**src/rtl/pipeline_pkg.sv**
```systemverilog
// Shared encodings and helpers for the pipeline hazard/sequencing controller.
package pipeline_pkg;

  typedef enum logic [1:0] {
    MDU_IDLE = 2'd0,
    MDU_BUSY = 2'd1,
    MDU_DONE = 2'd2
  } mdu_state_t;

  localparam logic [4:0] REG_ZERO        = 5'd0;
  localparam logic [4:0] REG_RA          = 5'd31;
  localparam int         MDU_LATENCY_DEF = 32;
  localparam int         MDU_CNT_W       = 6;

  // True when the ID instruction reads register r; $0 never creates a hazard.
  function automatic logic src_hit(input logic [4:0] r,
                                   input logic [4:0] rs,
                                   input logic [4:0] rt,
                                   input logic       use_rs,
                                   input logic       use_rt);
    return (r != REG_ZERO) && ((use_rs && (rs == r)) || (use_rt && (rt == r)));
  endfunction

endpackage

```
**src/rtl/mdu_sequencer.sv**
```systemverilog
// Multiply/divide busy-window sequencer: IDLE -> BUSY (MDU_LATENCY cycles) -> DONE pulse.
module mdu_sequencer
  import pipeline_pkg::*;
#(
  parameter int MDU_LATENCY = MDU_LATENCY_DEF
) (
  input  logic i_clk,
  input  logic i_reset,
  input  logic i_issue,
  output logic o_busy,
  output logic o_done
);

  localparam logic [MDU_CNT_W-1:0] LOAD_VAL = MDU_CNT_W'(MDU_LATENCY - 1);

  mdu_state_t           r_state;
  mdu_state_t           w_state_next;
  logic [MDU_CNT_W-1:0] r_cnt;
  logic [MDU_CNT_W-1:0] w_cnt_next;

  always_ff @(posedge i_clk) begin
    if (i_reset) begin
      r_state <= MDU_IDLE;
      r_cnt   <= '0;
    end else begin
      r_state <= w_state_next;
      r_cnt   <= w_cnt_next;
    end
  end

  always_comb begin
    w_state_next = r_state;
    w_cnt_next   = r_cnt;
    case (r_state)
      MDU_IDLE: begin
        if (i_issue) begin
          w_state_next = MDU_BUSY;
          w_cnt_next   = LOAD_VAL;
        end
      end
      MDU_BUSY: begin
        if (r_cnt == '0) w_state_next = MDU_DONE;
        else             w_cnt_next   = r_cnt - 1'b1;
      end
      MDU_DONE: begin
        // A back-to-back MDU op may issue in the same cycle the result lands.
        if (i_issue) begin
          w_state_next = MDU_BUSY;
          w_cnt_next   = LOAD_VAL;
        end else begin
          w_state_next = MDU_IDLE;
        end
      end
      default: begin
        w_state_next = MDU_IDLE;
        w_cnt_next   = '0;
      end
    endcase
  end

  assign o_busy = (r_state == MDU_BUSY);
  assign o_done = (r_state == MDU_DONE);

endmodule

```
**src/rtl/pipeline_hazard_ctrl.sv**
```systemverilog
// Stall/flush controller for the 5-stage pipeline: load-use, decode-branch and
// HI/LO hazards, MDU sequencing, and a saturating stall-cycle counter.
module pipeline_hazard_ctrl
  import pipeline_pkg::*;
#(
  parameter int MDU_LATENCY = MDU_LATENCY_DEF,
  parameter int CNT_W       = 32
) (
  input  logic             Clk,
  input  logic             Reset,
  input  logic [4:0]       IdRs,
  input  logic [4:0]       IdRt,
  input  logic             IdUsesRs,
  input  logic             IdUsesRt,
  input  logic             IdBranch,
  input  logic             IdJr,
  input  logic             IdJump,
  input  logic             IdMduStart,
  input  logic             IdHiLoRead,
  input  logic             BranchTaken,
  input  logic             ExRegWrite,
  input  logic             ExMemRead,
  input  logic [4:0]       ExRd,
  input  logic             MemRegWrite,
  input  logic             MemMemRead,
  input  logic [4:0]       MemRd,
  output logic             PCWrite,
  output logic             IFIDWrite,
  output logic             IFIDFlush,
  output logic             BubbleSel,
  output logic             MduBusy,
  output logic             MduDone,
  output logic [CNT_W-1:0] StallCount
);

  logic             w_hit_ex;
  logic             w_hit_mem;
  logic             w_load_use;
  logic             w_branch_haz;
  logic             w_mdu_haz;
  logic             w_stall;
  logic             w_mdu_busy;
  logic             w_mdu_done;
  logic [CNT_W-1:0] r_stall_cnt;

  assign w_hit_ex   = src_hit(ExRd,  IdRs, IdRt, IdUsesRs, IdUsesRt);
  assign w_hit_mem  = src_hit(MemRd, IdRs, IdRt, IdUsesRs, IdUsesRt);
  assign w_load_use = ExMemRead & ExRegWrite & w_hit_ex;

  // ALU results in MEM are forwarded into ID, so only a load in MEM stalls a branch.
  assign w_branch_haz = (IdBranch | IdJr) &
                        ((ExRegWrite & w_hit_ex) | (MemMemRead & MemRegWrite & w_hit_mem));
  assign w_mdu_haz    = w_mdu_busy & (IdHiLoRead | IdMduStart);
  assign w_stall      = w_load_use | w_branch_haz | w_mdu_haz;

  always_comb begin
    PCWrite   = 1'b1;
    IFIDWrite = 1'b1;
    IFIDFlush = 1'b0;
    BubbleSel = 1'b0;
    if (!Reset) begin
      if (w_stall) begin
        PCWrite   = 1'b0;
        IFIDWrite = 1'b0;
        BubbleSel = 1'b1;
      end else begin
        IFIDFlush = IdJump | IdJr | (IdBranch & BranchTaken);
      end
    end
  end

  mdu_sequencer #(
    .MDU_LATENCY(MDU_LATENCY)
  ) u_mdu_seq (
    .i_clk   (Clk),
    .i_reset (Reset),
    .i_issue (IdMduStart & ~w_stall),
    .o_busy  (w_mdu_busy),
    .o_done  (w_mdu_done)
  );

  always_ff @(posedge Clk) begin
    if (Reset) begin
      r_stall_cnt <= '0;
    end else if (w_stall && (r_stall_cnt != {CNT_W{1'b1}})) begin
      r_stall_cnt <= r_stall_cnt + {{(CNT_W-1){1'b0}}, 1'b1};
    end
  end

  assign MduBusy    = w_mdu_busy;
  assign MduDone    = w_mdu_done;
  assign StallCount = r_stall_cnt;

endmodule

```
**config.mk**
```make
export PLATFORM = asap7
export DESIGN_NAME = pipeline_hazard_ctrl
export DESIGN_NICKNAME = d
export VERILOG_FILES = /design/src/rtl/pipeline_pkg.sv /design/src/rtl/mdu_sequencer.sv /design/src/rtl/pipeline_hazard_ctrl.sv
export SDC_FILE = /design/constraint.sdc
export NUM_CORES = 1
export LEC_CHECK = 0
export CORE_ASPECT_RATIO = 1.5
export CORE_UTILIZATION = 45
export CORNER = BC
export DETAILED_ROUTE_END_ITERATION = 10
export DONT_BUFFER_PORTS = 1
export PLACE_DENSITY = 0.65
export SYNTH_ARGS = -nofsm -noshare
export SYNTH_HDL_FRONTEND = slang
export SYNTH_HIERARCHICAL = 1
export SYNTH_MINIMUM_KEEP_SIZE = 0
export SYNTH_SLANG_ARGS = --single-unit
export TNS_END_PERCENT = 10
```
**constraint.sdc**
```tcl
# times in ps, capacitances in fF
create_clock -name Clk -period 360 [get_ports Clk]
set_clock_uncertainty 10 [all_clocks]
set_input_delay 72 -clock Clk [delete_from_list [all_inputs] [get_ports Clk]]
set_output_delay 72 -clock Clk [all_outputs]
set_load 0.5 [all_outputs]
```
Word level (Yosys, flattened, before mapping)
Cells that the tools add are included.
- latch bits: 0
- word-level logic and storage cells: 62
- register bits after elaboration: 40
- ROM bits: 0
- output and inout bits: 38
- bits of input ports: 34
- memories kept: 0
- RAM bits: 0
- reductions and logical operators: 16
- shift-type cells: 0
- magnitude comparators: 0
- bitwise logic cells: 17
- muxes and demuxes: 13
- div/mod/pow operators: 0
- eq/ne operators: 11
- multiply operators: 0
- $add $sub $neg: 2
- operator list (operator ; number):
    32-bit by 1-bit adder with 32-bit output, second input constant ; 1
    32-bit inequality test, second input constant ; 1
    5-bit equality test ; 4
    6-bit 2-to-1 mux ; 2
    6-bit one-hot mux with 2 select lines ; 1
    5-bit nonzero test ; 2
    1-bit bitwise AND ; 9
    1-bit logical AND ; 7
    1-bit 2-to-1 mux ; 7
    1-bit OR ; 7
    6-bit logical NOT ; 1
    2-bit by 1-bit inequality test with 1-bit output, second input constant ; 3
    2-bit one-hot mux with 3 select lines ; 1
    6-bit by 1-bit subtractor with 6-bit output, second input constant ; 1
    2-bit 2-to-1 mux ; 2
    2-bit AND reduction ; 2
    2-bit by 1-bit equality test with 1-bit output, second input constant ; 1
    2-bit equality test, second input constant ; 1
    2-bit logical NOT ; 1
    1-bit logical OR ; 2
    2-bit inequality test, second input constant ; 1
    2-bit OR reduction ; 1
    1-bit inverter ; 1

Depth between registers and ports, before layout
Gate-level depths: netlist of the first run.
- depth in word-level cells: 13
- mapped depth: 11
- mapped depth without buffers: 9

Modules after synthesis
Netlist of the first run, hierarchy kept.
- by module, submodules not included (module ; times used ; area an instance (um2) ; cells an instance ; seq. area each (um2)):
    pipeline_hazard_ctrl ; 1 ; 30.356 ; 244 ; 9.331
    mdu_sequencer ; 1 ; 6.488 ; 54 ; 2.333

Worst setup path after synthesis of the first run
Ideal clock, no wire load.
- path type: input port to output port
- start: in MemRd[1]
- end: out PCWrite
- stages: 8
- buffers on the path: 2
- arrival: 222.9 ps
- required time: 278.0 ps
- setup slack: 55.1 ps
- cell sequence: XNOR2x2 OA211x2 AND4x2 OA211x2 OR2x2 BUFx2 NAND2x1 BUFx2
- word-level cells in the longest chain between the ends: 11
- elaborated cells between the ends (all ways): 14
- those cells by class: eq/ne (2); mux (2); bitwise (5); reduce/logical (5)
- ends and longest elaborated chain (item ; RTL line ; RTL):
    start: declaration ; pipeline_hazard_ctrl.sv:26 ; input logic [4:0] MemRd,
    5-bit equality test ; pipeline_pkg.sv:21 ; return (r != REG_ZERO) && ((use_rs && (rs == r)) || (use_rt && (rt == r)));
    1-bit logical AND ; pipeline_pkg.sv:21 ;
    1-bit logical OR ; pipeline_pkg.sv:21 ;
    1-bit logical AND * ; pipeline_pkg.sv:21 ;
    1-bit bitwise AND * ; pipeline_hazard_ctrl.sv:52 ; ((ExRegWrite & w_hit_ex) | (MemMemRead & MemRegWrite & w_hit_mem));
    1-bit OR * ; pipeline_hazard_ctrl.sv:52 ;
    1-bit bitwise AND * ; pipeline_hazard_ctrl.sv:51 ; assign w_branch_haz = (IdBranch | IdJr) &
    1-bit OR * (2 in series) ; pipeline_hazard_ctrl.sv:54 ; assign w_stall = w_load_use | w_branch_haz | w_mdu_haz;
    1-bit 2-to-1 mux * (2 in series) ; - ;
    end: declaration ; pipeline_hazard_ctrl.sv:27 ; output logic PCWrite,
Mark *: on every way between the ends. The rest lies on a longest branch, timed or not.

Worst setup path in the final report of the first run
- start: reg u_mdu_seq.r_state[0]
- end: out BubbleSel
- word-level cells in the longest chain between the ends: 5
- ends and longest elaborated chain (item ; RTL line ; RTL):
    start: declaration ; mdu_sequencer.sv:16 ; mdu_state_t r_state;
    start signal: assignment ; mdu_sequencer.sv:26 ; r_state <= w_state_next;
    2-bit by 1-bit equality test with 1-bit output ; mdu_sequencer.sv:61 ; assign o_busy = (r_state == MDU_BUSY);
    named net MduBusy ; pipeline_hazard_ctrl.sv:31 ; output logic MduBusy,
    1-bit bitwise AND ; pipeline_hazard_ctrl.sv:53 ; assign w_mdu_haz = w_mdu_busy & (IdHiLoRead | IdMduStart);
    1-bit OR ; pipeline_hazard_ctrl.sv:54 ;
    1-bit 2-to-1 mux ; pipeline_hazard_ctrl.sv:62 ; if (w_stall) begin
    1-bit 2-to-1 mux ; pipeline_hazard_ctrl.sv:61 ; if (!Reset) begin
    end: declaration ; pipeline_hazard_ctrl.sv:30 ; output logic BubbleSel,
The timed path passes the listed nets, and every way through them passes these cells.

==> results of run 1 <==
==> layer usage <==
layer	wire [µm]	global-route usage, %	up-vias
M3	391	17.0	149
M7	0	0	-
M1	-	-	1036
M4	77	3.60	39
M2	257	14.7	1379
M5	33	2.30	0
M6	0	0	0
==> how the worst min path moves through the flow <==
stage | startpoint | slack (ps) | to
final | Reset | 13 | StallCount[12]
after global routing | Reset | 11 | StallCount[31]
after CTS | Reset | 12 | StallCount[31]
after detailed placement | StallCount[19] | 29 | StallCount[19]
after global placement | StallCount[19] | 29 | StallCount[19]
after floorplan | StallCount[19] | 27 | StallCount[19]
==> state kept, by name (all words and copies together) (netlist names) <==
register,cells
u_mdu_seq/r_state,2
u_mdu_seq/r_cnt,6
StallCount,32
==> per-stage QoR <==
stage	total power [W]	hold WS (ps)	cell area, µm²	instances
2_1_floorplan	0.000263	27.4	36.8	298
3_3_place_gp	0.000261	28.8	38.2	370
3_5_place_dp	0.000261	28.9	38.2	370
4_1_cts	0.000391	11.7	39.3	378
5_1_grt	0.000398	11.2	39.3	378
6_report	0.000389	12.8	39.3	378
==> power groups by stage <==
| stage | combinational, W | sequential, W | clock [W] |
|---|---|---|---|
| 4_1_cts | 0.0000710 | 0.000184 | 0.000136 |
| 3_5_place_dp | 0.0000710 | 0.000190 | 0 |
| 5_1_grt | 0.0000740 | 0.000184 | 0.000140 |
| 3_3_place_gp | 0.0000705 | 0.000190 | 0 |
| 6_report | 0.0000706 | 0.000183 | 0.000135 |
| 2_1_floorplan | 0.0000754 | 0.000188 | 0 |
==> cell families (layout without fill, tap and decap cells) <==
logic type      count (synthesis)  in the layout  synth area share, %
flops                          40             40                 31.7
buf+inv                        60             60                 9.18
compound gates                 68             68                 21.1
xor+xnor                       19             19                 8.27
simple gates                  111            111                 29.8
==> cells in the mapped netlist, drive strengths merged, types with 11 or more instances <==
cell type	count	share of area, %
NOR2	12	3.0
INV	49	5.9
OA211	14	4.4
OA21	13	3.6
XNOR2	19	8.3
BUF	11	3.3
OR3	21	5.3
OR4	15	4.4
AO21	17	4.0
AND3	22	5.6
DFFHQN	40	32
==> critical path, delay by kind of cell, from the launching register on <==
| family | cells | cell delay, ps |
|---|---|---|
| AOI/OAI and AO/OA | 2 | 37 |
| and+or+nand+nor | 3 | 68 |
| buffers and inverters | 2 | 30 |
| DFF | 1 | 60 |
==> final cells by class <==
class	count	area [µm²]	area share [%]
multi-input combinational	198	21.8	55.5
sequential	40	11.7	29.7
tap	80	2.33	5.94
inverter	49	2.16	5.49
clock buffer	7	0.977	2.49
timing repair buffer	3	0.262	0.668
clock inverter	1	0.102	0.260
==> impl_metrics.json, run 1 <==
{
  "end_kind": "output pin",
  "routedWlPerCell_um": 2.01,
  "die-area_um2": 123,
  "period_needed_ps": 323,
  "fin_crit_sh_pct": 89.6,
  "vias_per_cell": 6.89,
  "p_int_w": 0.000284,
  "ys_dominant_reg_cell": "DFFHQNx1",
  "cts_resized": 0,
  "worstSetupStartpointType": "flip-flop",
  "status": "complete, no violations",
  "drc": 0,
  "rr_startpoint": "StallCount[6]",
  "die_w_um": 9.39,
  "synth.avg_cell_area_um2": 0.124,
  "grt_pass1_vias": 2522,
  "start_util_pct": 46.5,
  "timing_hold_violations_final": 0,
  "h-tree-depth": 2,
  "grt_remaining_overflow": 0,
  "clk_path_buf_depth": 2,
  "grt_pass1_wl_um": 1200,
  "crit_arrival_ps": 241,
  "synth_cells": 298,
  "cts_setup_buffers": 0,
  "power.density_mw_per_mm2": 9910,
  "required_ps": 278,
  "first_iter_violations": 31,
  "syn_area_um2": 36.8,
  "die_h_um": 13.1,
  "hold_depth": 1,
  "crit_end": "BubbleSel",
  "worst-r2r-cell-count": 7,
  "rr_endpoint": "StallCount[11]",
  "layout_commonest_cell": "INVx1",
  "yosysSeqAreaShare_pct": 31.7,
  "numCtsBuffers": 5,
  "switching_share_pct": 27.1,
  "vias": 2603,
  "syn-num-nets": 332,
  "track_usage_pct": 7.76,
  "synth-seq-cells": 40,
  "wirelength_um": 759,
  "syn_to_final_growth_pct": 6.65,
  "fmax_mhz": 3100,
  "power_frac_clock_pct": 34.7,
  "rsz0062_at_grt": "false",
  "ys.warnings.count": 33,
  "cts_hold_buf": 0,
  "post_route_cells_drive_above_1_share_pct": 30.9,
  "crit_fanout": 9,
  "hold_class": "in -> reg",
  "p_leak_nw": 25.1,
  "slew_viol_final": 0,
  "cp_cell_sequence": "INVx2 > AND2x2 > OA21x2 > AO21x1 > OR2x2 > NAND2x1 > INVx1",
  "setup-violations-final": 0,
  "finalSetupTns_ps": 0,
  "layout_common_cells": "48 x INVx1, 40 x DFFHQNx1, 19 x XNOR2x2, 19 x AND3x1",
  "comb_power_share_pct": 18.1,
  "ys_async_sr_fraction_pct": 0,
  "slowest_stage": "DFFHQNx1",
  "grt_max_degree": 19,
  "cts_tree": "done",
  "num_rows": 40,
  "cts.sinks": 40,
  "hpwlAfterDp_um": 610,
  "path_clk_slew_ps": 19,
  "core_um2": 79.3,
  "cp-startpoint": "u_mdu_seq/r_state[0]",
  "path_class": "reg -> out",
  "dr.pass1.iters": 4,
  "ant_nets": 0,
  "peakVddDrop_mv": 2.87,
  "fin_util_pct": 49.5,
  "synth_cell_type_count": 39,
  "antennaDiodeCount": 0,
  "cts-root-buf": "BUFx4",
  "relSlewSlack_pct": 70.7,
  "pin_count": 72,
  "routabilityCongestion": 0.553,
  "worst_pin_slew_ps": 93.9,
  "cap_violations": 0,
  "dpl_worst_slack_ps": 67.6,
  "nFillCells": 437,
  "clkLatencyLatePin_ps": 43,
  "portBuffers": 0,
  "p_sw_w": 0.000105,
  "final_nets": 331,
  "max_stage_delay_ps": 60,
  "fin_ws_ps": 37.3,
  "pwr-share-seq_pct": 47.1,
  "r2r_slack_ps": 71
}
(Power assumes the default switching activity.)
==> run 2, diff against run 1 <==
==> constraint.sdc (replaced) <==
# times in ps, capacitances in fF
create_clock -name Clk -period 350 [get_ports Clk]
set_clock_uncertainty 10 [all_clocks]
set_input_delay 70 -clock Clk [delete_from_list [all_inputs] [get_ports Clk]]
set_output_delay 70 -clock Clk [all_outputs]
set_load 0.5 [all_outputs]
==> impl_metrics.json, run 2 (same netlist as run 1, synthesis figures left out) <==
{
  "fin_util_pct": 49.4,
  "die_h_um": 13.1,
  "slew_viol_final": 0,
  "crit_arrival_ps": 243,
  "period_needed_ps": 323,
  "pin_count": 72,
  "placed_area_um2": 38.1,
  "worstSetupStartpointType": "flip-flop",
  "rr_startpoint": "StallCount[6]",
  "cts-root-buf": "BUFx4",
  "fin_crit_sh_pct": 92.2,
  "layout_commonest_cell": "INVx1",
  "place_inst": 369,
  "grt_pass1_vias": 2512,
  "setup-violations-final": 0,
  "p_leak_nw": 25.0,
  "cts_tree": "done",
  "numCtsBuffers": 5,
  "start_util_pct": 46.5,
  "layout_common_cells": "48 x INVx1, 40 x DFFHQNx1, 19 x XNOR2x2, 19 x AND3x1",
  "clkLatencyLatePin_ps": 43,
  "cts_resized": 0,
  "dpl_worst_slack_ps": 57.5,
  "relSlewSlack_pct": 62.5,
  "rr_endpoint": "StallCount[11]",
  "dr_wl_m4_um": 78,
  "crit_fanout": 9,
  "vias": 2582,
  "portBuffers": 0,
  "wirelength_um": 754,
  "required_ps": 270,
  "fin_ws_ps": 27.4,
  "routedWlPerCell_um": 2.00,
  "hold_depth": 1,
  "stdcell_area_um2": 39.2,
  "routabilityCongestion": 0.565,
  "first_iter_violations": 25,
  "ant_nets": 0,
  "drc": 0,
  "cap_violations": 0,
  "core_um2": 79.3,
  "post_route_cells_drive_above_1_share_pct": 30.6,
  "nFillCells": 408,
  "end_kind": "output pin",
  "final_cells": 377,
  "dr_wl_m3_um": 379,
  "die_w_um": 9.39,
  "cts.sinks": 40,
  "worst-r2r-cell-count": 7,
  "finalSetupTns_ps": 0,
  "timing_hold_violations_final": 0,
  "die-area_um2": 123,
  "grt_remaining_overflow": 0,
  "clk_path_buf_depth": 2,
  "syn_to_final_growth_pct": 6.41,
  "power.density_mw_per_mm2": 10200,
  "status": "complete, no violations",
  "worst_pin_slew_ps": 120,
  "final_nets": 330,
  "h-tree-depth": 2,
  "grt_pass1_wl_um": 1190,
  "hp-start": "Reset",
  "dr.pass1.iters": 3,
  "antennaDiodeCount": 0,
  "largest_register_ff_count": 32,
  "m2_length_um": 264,
  "path_class": "reg -> out",
  "cts_hold_buf": 0,
  "hpwlAfterDp_um": 601,
  "hold_end": "StallCount[12]",
  "track_usage_pct": 7.69,
  "fmax_mhz": 3100,
  "hold_class": "in -> reg",
  "cts_setup_buffers": 0,
  "r2r_slack_ps": 60,
  "rsz0062_at_grt": "false",
  "cp-startpoint": "u_mdu_seq/r_state[0]",
  "grt_max_degree": 24,
  "num_rows": 40,
  "path_clk_slew_ps": 19,
  "vias_per_cell": 6.85,
  "peakVddDrop_mv": 2.87
}
[run 2: cell types whose count changed in the layout (fill, tap and decap cells not counted), sizes merged]
cell  change
BUF       -1
[run 2: how the worst max path moves through the flow]
| stage | to | depth (start not counted) | slack, ps |
|---|---|---|---|
| 5_1_grt | BubbleSel | 7 | 16 |
| 4_1_cts | BubbleSel | 7 | 25 |
| 3_5_place_dp | StallCount[11] | 7 | 58 |
| 2_1_floorplan | PCWrite | 8 | 49 |
| 3_3_place_gp | StallCount[11] | 7 | 61 |
| 6_report | BubbleSel | 7 | 27 |
[run 2: worst max-delay path, stage by stage (launching register included)]
cell	delay, ps
DFFHQNx1	60
INVx2	21
AND2x2	23
OA21x2	14
AO21x1	23
OR2x2	30
NAND2x1	16
INVx1	9
[run 2: report_power, final]
part | switching (W) | internal [W] | total (W)
Clock | 0.0000636 | 0.0000751 | 0.000139
Combinational | 0.0000355 | 0.0000369 | 0.0000725
Sequential | 0.00000903 | 0.000180 | 0.000189
[run 2: area by class of cell]
class	instances	area (µm²)	area share [%]
repair buffers	2	0.175	0.446
clock inverters	1	0.102	0.260
clock buffers	7	0.977	2.49
well taps	80	2.33	5.95
flip-flops and latches	40	11.7	29.8
inverters	49	2.16	5.50
multi-input cells	198	21.8	55.6
[run 2: routing by layer]
metal	GRT usage (%)	part of all wire, %
M6	0	0
M2	14.3	35
M3	16.6	50
M4	4.00	10
M7	0	0
M5	2.54	4.2
[run 2: through the flow]
step | hold WS, ps | total power, W
floorplan | 27.4 | 0.000271
global placement | 28.8 | 0.000268
detailed placement | 29.2 | 0.000268
CTS | 9.50 | 0.000403
global route | 7.78 | 0.000412
finish | 10.9 | 0.000400
==> run 3, diff against run 2 <==
--- a/config.mk
+++ b/config.mk
@@ -10,6 +10,8 @@
 export CORNER = BC
 export DETAILED_ROUTE_END_ITERATION = 10
 export DONT_BUFFER_PORTS = 1
+export HOLD_SLACK_MARGIN = 8.0
+export MAX_ROUTING_LAYER = M5
 export PLACE_DENSITY = 0.65
 export SYNTH_ARGS = -nofsm -noshare
 export SYNTH_HDL_FRONTEND = slang
==> constraint.sdc (replaced) <==
# times in ps, capacitances in fF
create_clock -name Clk -period 350 [get_ports Clk]
set_clock_uncertainty 10 [all_clocks]
set_input_delay 70 -clock Clk [delete_from_list [all_inputs] [get_ports Clk]]
set_output_delay 70 -clock Clk [all_outputs]
set_load 1 [all_outputs]
==> impl_metrics.json, run 3 (same netlist as run 1, synthesis figures left out) <==
{
  "ant_nets": 0,
  "cts_setup_buffers": 0,
  "grt_max_degree": 19,
  "layout_common_cells": "48 x INVx1, 40 x DFFHQNx1, 19 x XNOR2x2, 19 x AND3x1",
  "final_nets": 331,
  "routedWlPerCell_um": 2.00,
  "die-area_um2": 123,
  "multiInputGateArea_um2": 21.8,
  "h-tree-depth": 2,
  "period_needed_ps": 329,
  "place_inst": 370,
  "cts_tree": "done",
  "core_um2": 79.3,
  "routabilityCongestion": 0.619,
  "grt_pass1_wl_um": 1190,
  "track_usage_pct": 10.0,
  "wirelength_um": 755,
  "cap_violations": 0,
  "pin_count": 72,
  "m2_length_um": 253,
  "final_cells": 378,
  "required_ps": 270,
  "layout_commonest_cell": "INVx1",
  "cts_hold_buf": 0,
  "clkLatencyLatePin_ps": 43,
  "cts.sinks": 40,
  "die_w_um": 9.39,
  "crit_fanout": 9,
  "relSlewSlack_pct": 70.2,
  "start_util_pct": 46.5,
  "nFillCells": 426,
  "path_clk_slew_ps": 20,
  "vias": 2583,
  "first_iter_violations": 42,
  "p_leak_nw": 25.6,
  "clk_path_buf_depth": 2,
  "worst_pin_slew_ps": 95.3,
  "hold_class": "in -> reg",
  "worstSetupStartpointType": "flip-flop",
  "stdcell_area_um2": 39.7,
  "portBuffers": 0,
  "grt_remaining_overflow": 0,
  "slew_viol_final": 0,
  "hpwlAfterDp_um": 606,
  "total_power_w": 0.000443,
  "grt_pass1_vias": 2545,
  "dr.pass1.iters": 3,
  "fin_crit_sh_pct": 93.9,
  "power.density_mw_per_mm2": 11200,
  "path_class": "reg -> out",
  "drc": 0,
  "peakVddDrop_mv": 2.55,
  "end_kind": "output pin",
  "num_rows": 40,
  "dr_wl_m4_um": 76,
  "dr_wl_m3_um": 389,
  "fmax_mhz": 3040,
  "syn_to_final_growth_pct": 7.79,
  "largest_register_ff_count": 32,
  "seq_area_um2": 11.7,
  "crit_arrival_ps": 249,
  "finalSetupTns_ps": 0,
  "rsz0062_at_grt": "false",
  "numCtsBuffers": 5,
  "cts_resized": 0,
  "antennaDiodeCount": 0,
  "placed_area_um2": 38.2,
  "timing_hold_violations_final": 0,
  "die_h_um": 13.1,
  "cts-root-buf": "BUFx4",
  "post_route_cells_drive_above_1_share_pct": 30.9,
  "status": "complete, no violations",
  "vias_per_cell": 6.83,
  "setup-violations-final": 0
}
[run 3: cell types whose count changed in the layout (fill, tap and decap cells not counted)]
| cell | delta |
|---|---|
| BUFx12 | -2 |
| BUFx24 | +2 |
| BUFx3 | +1 |
| BUFx4f | +1 |
| INVx5 | -1 |
[run 3: worst paths after layout]
path,from,to,slack (ps),depth (start not counted)
worst max-delay path,u_mdu_seq/r_state[0],BubbleSel,21,7
worst min-delay path,Reset,StallCount[12],10,1
worst max register to register,StallCount[6],StallCount[11],62,7
worst min register to register,StallCount[19],StallCount[19],29,1
[run 3: metal layers]
metal | vias up | part of all wire, % | global-route usage, %
M1 | 1036 | - | -
M2 | 1362 | 34 | 13.3
M3 | 146 | 52 | 17.3
M4 | 39 | 10 | 3.87
M5 | 0 | 4.8 | 2.79
M6 | 0 | 0 | -
M7 | - | 0 | -
[run 3: area by class of cell]
| cell class | count | area share, % |
|---|---|---|
| multi-input combinational | 198 | 54.9 |
| sequential | 40 | 29.4 |
| tap | 80 | 5.87 |
| inverter | 49 | 5.43 |
| clock buffer | 8 | 3.78 |
| timing repair buffer | 3 | 0.661 |
[run 3: per-stage QoR]
step	worst slack (ps)	hold slack, ps	utilization, %
after CTS	19.8	9.80	50.1
after detailed placement	55.5	29.2	48.2
after global placement	56.7	28.8	48.2
after floorplan	46.0	27.4	-
after global routing	11.3	8.06	50.1
final	21.4	9.95	50.1
[run 3: worst max-delay path, stage by stage, from the launching register on]
cell and delay, ps:
DFFHQNx1 60, INVx2 22, AND2x2 24, OA21x2 14
AO21x1 23, OR2x2 30, NAND2x1 19, INVx1 10
[run 3: where the power goes]
group          internal (W)  total [W]  switching (W)
clock network      0.000117   0.000181      0.0000641
logic             0.0000372  0.0000732      0.0000360
registers          0.000180   0.000189     0.00000908
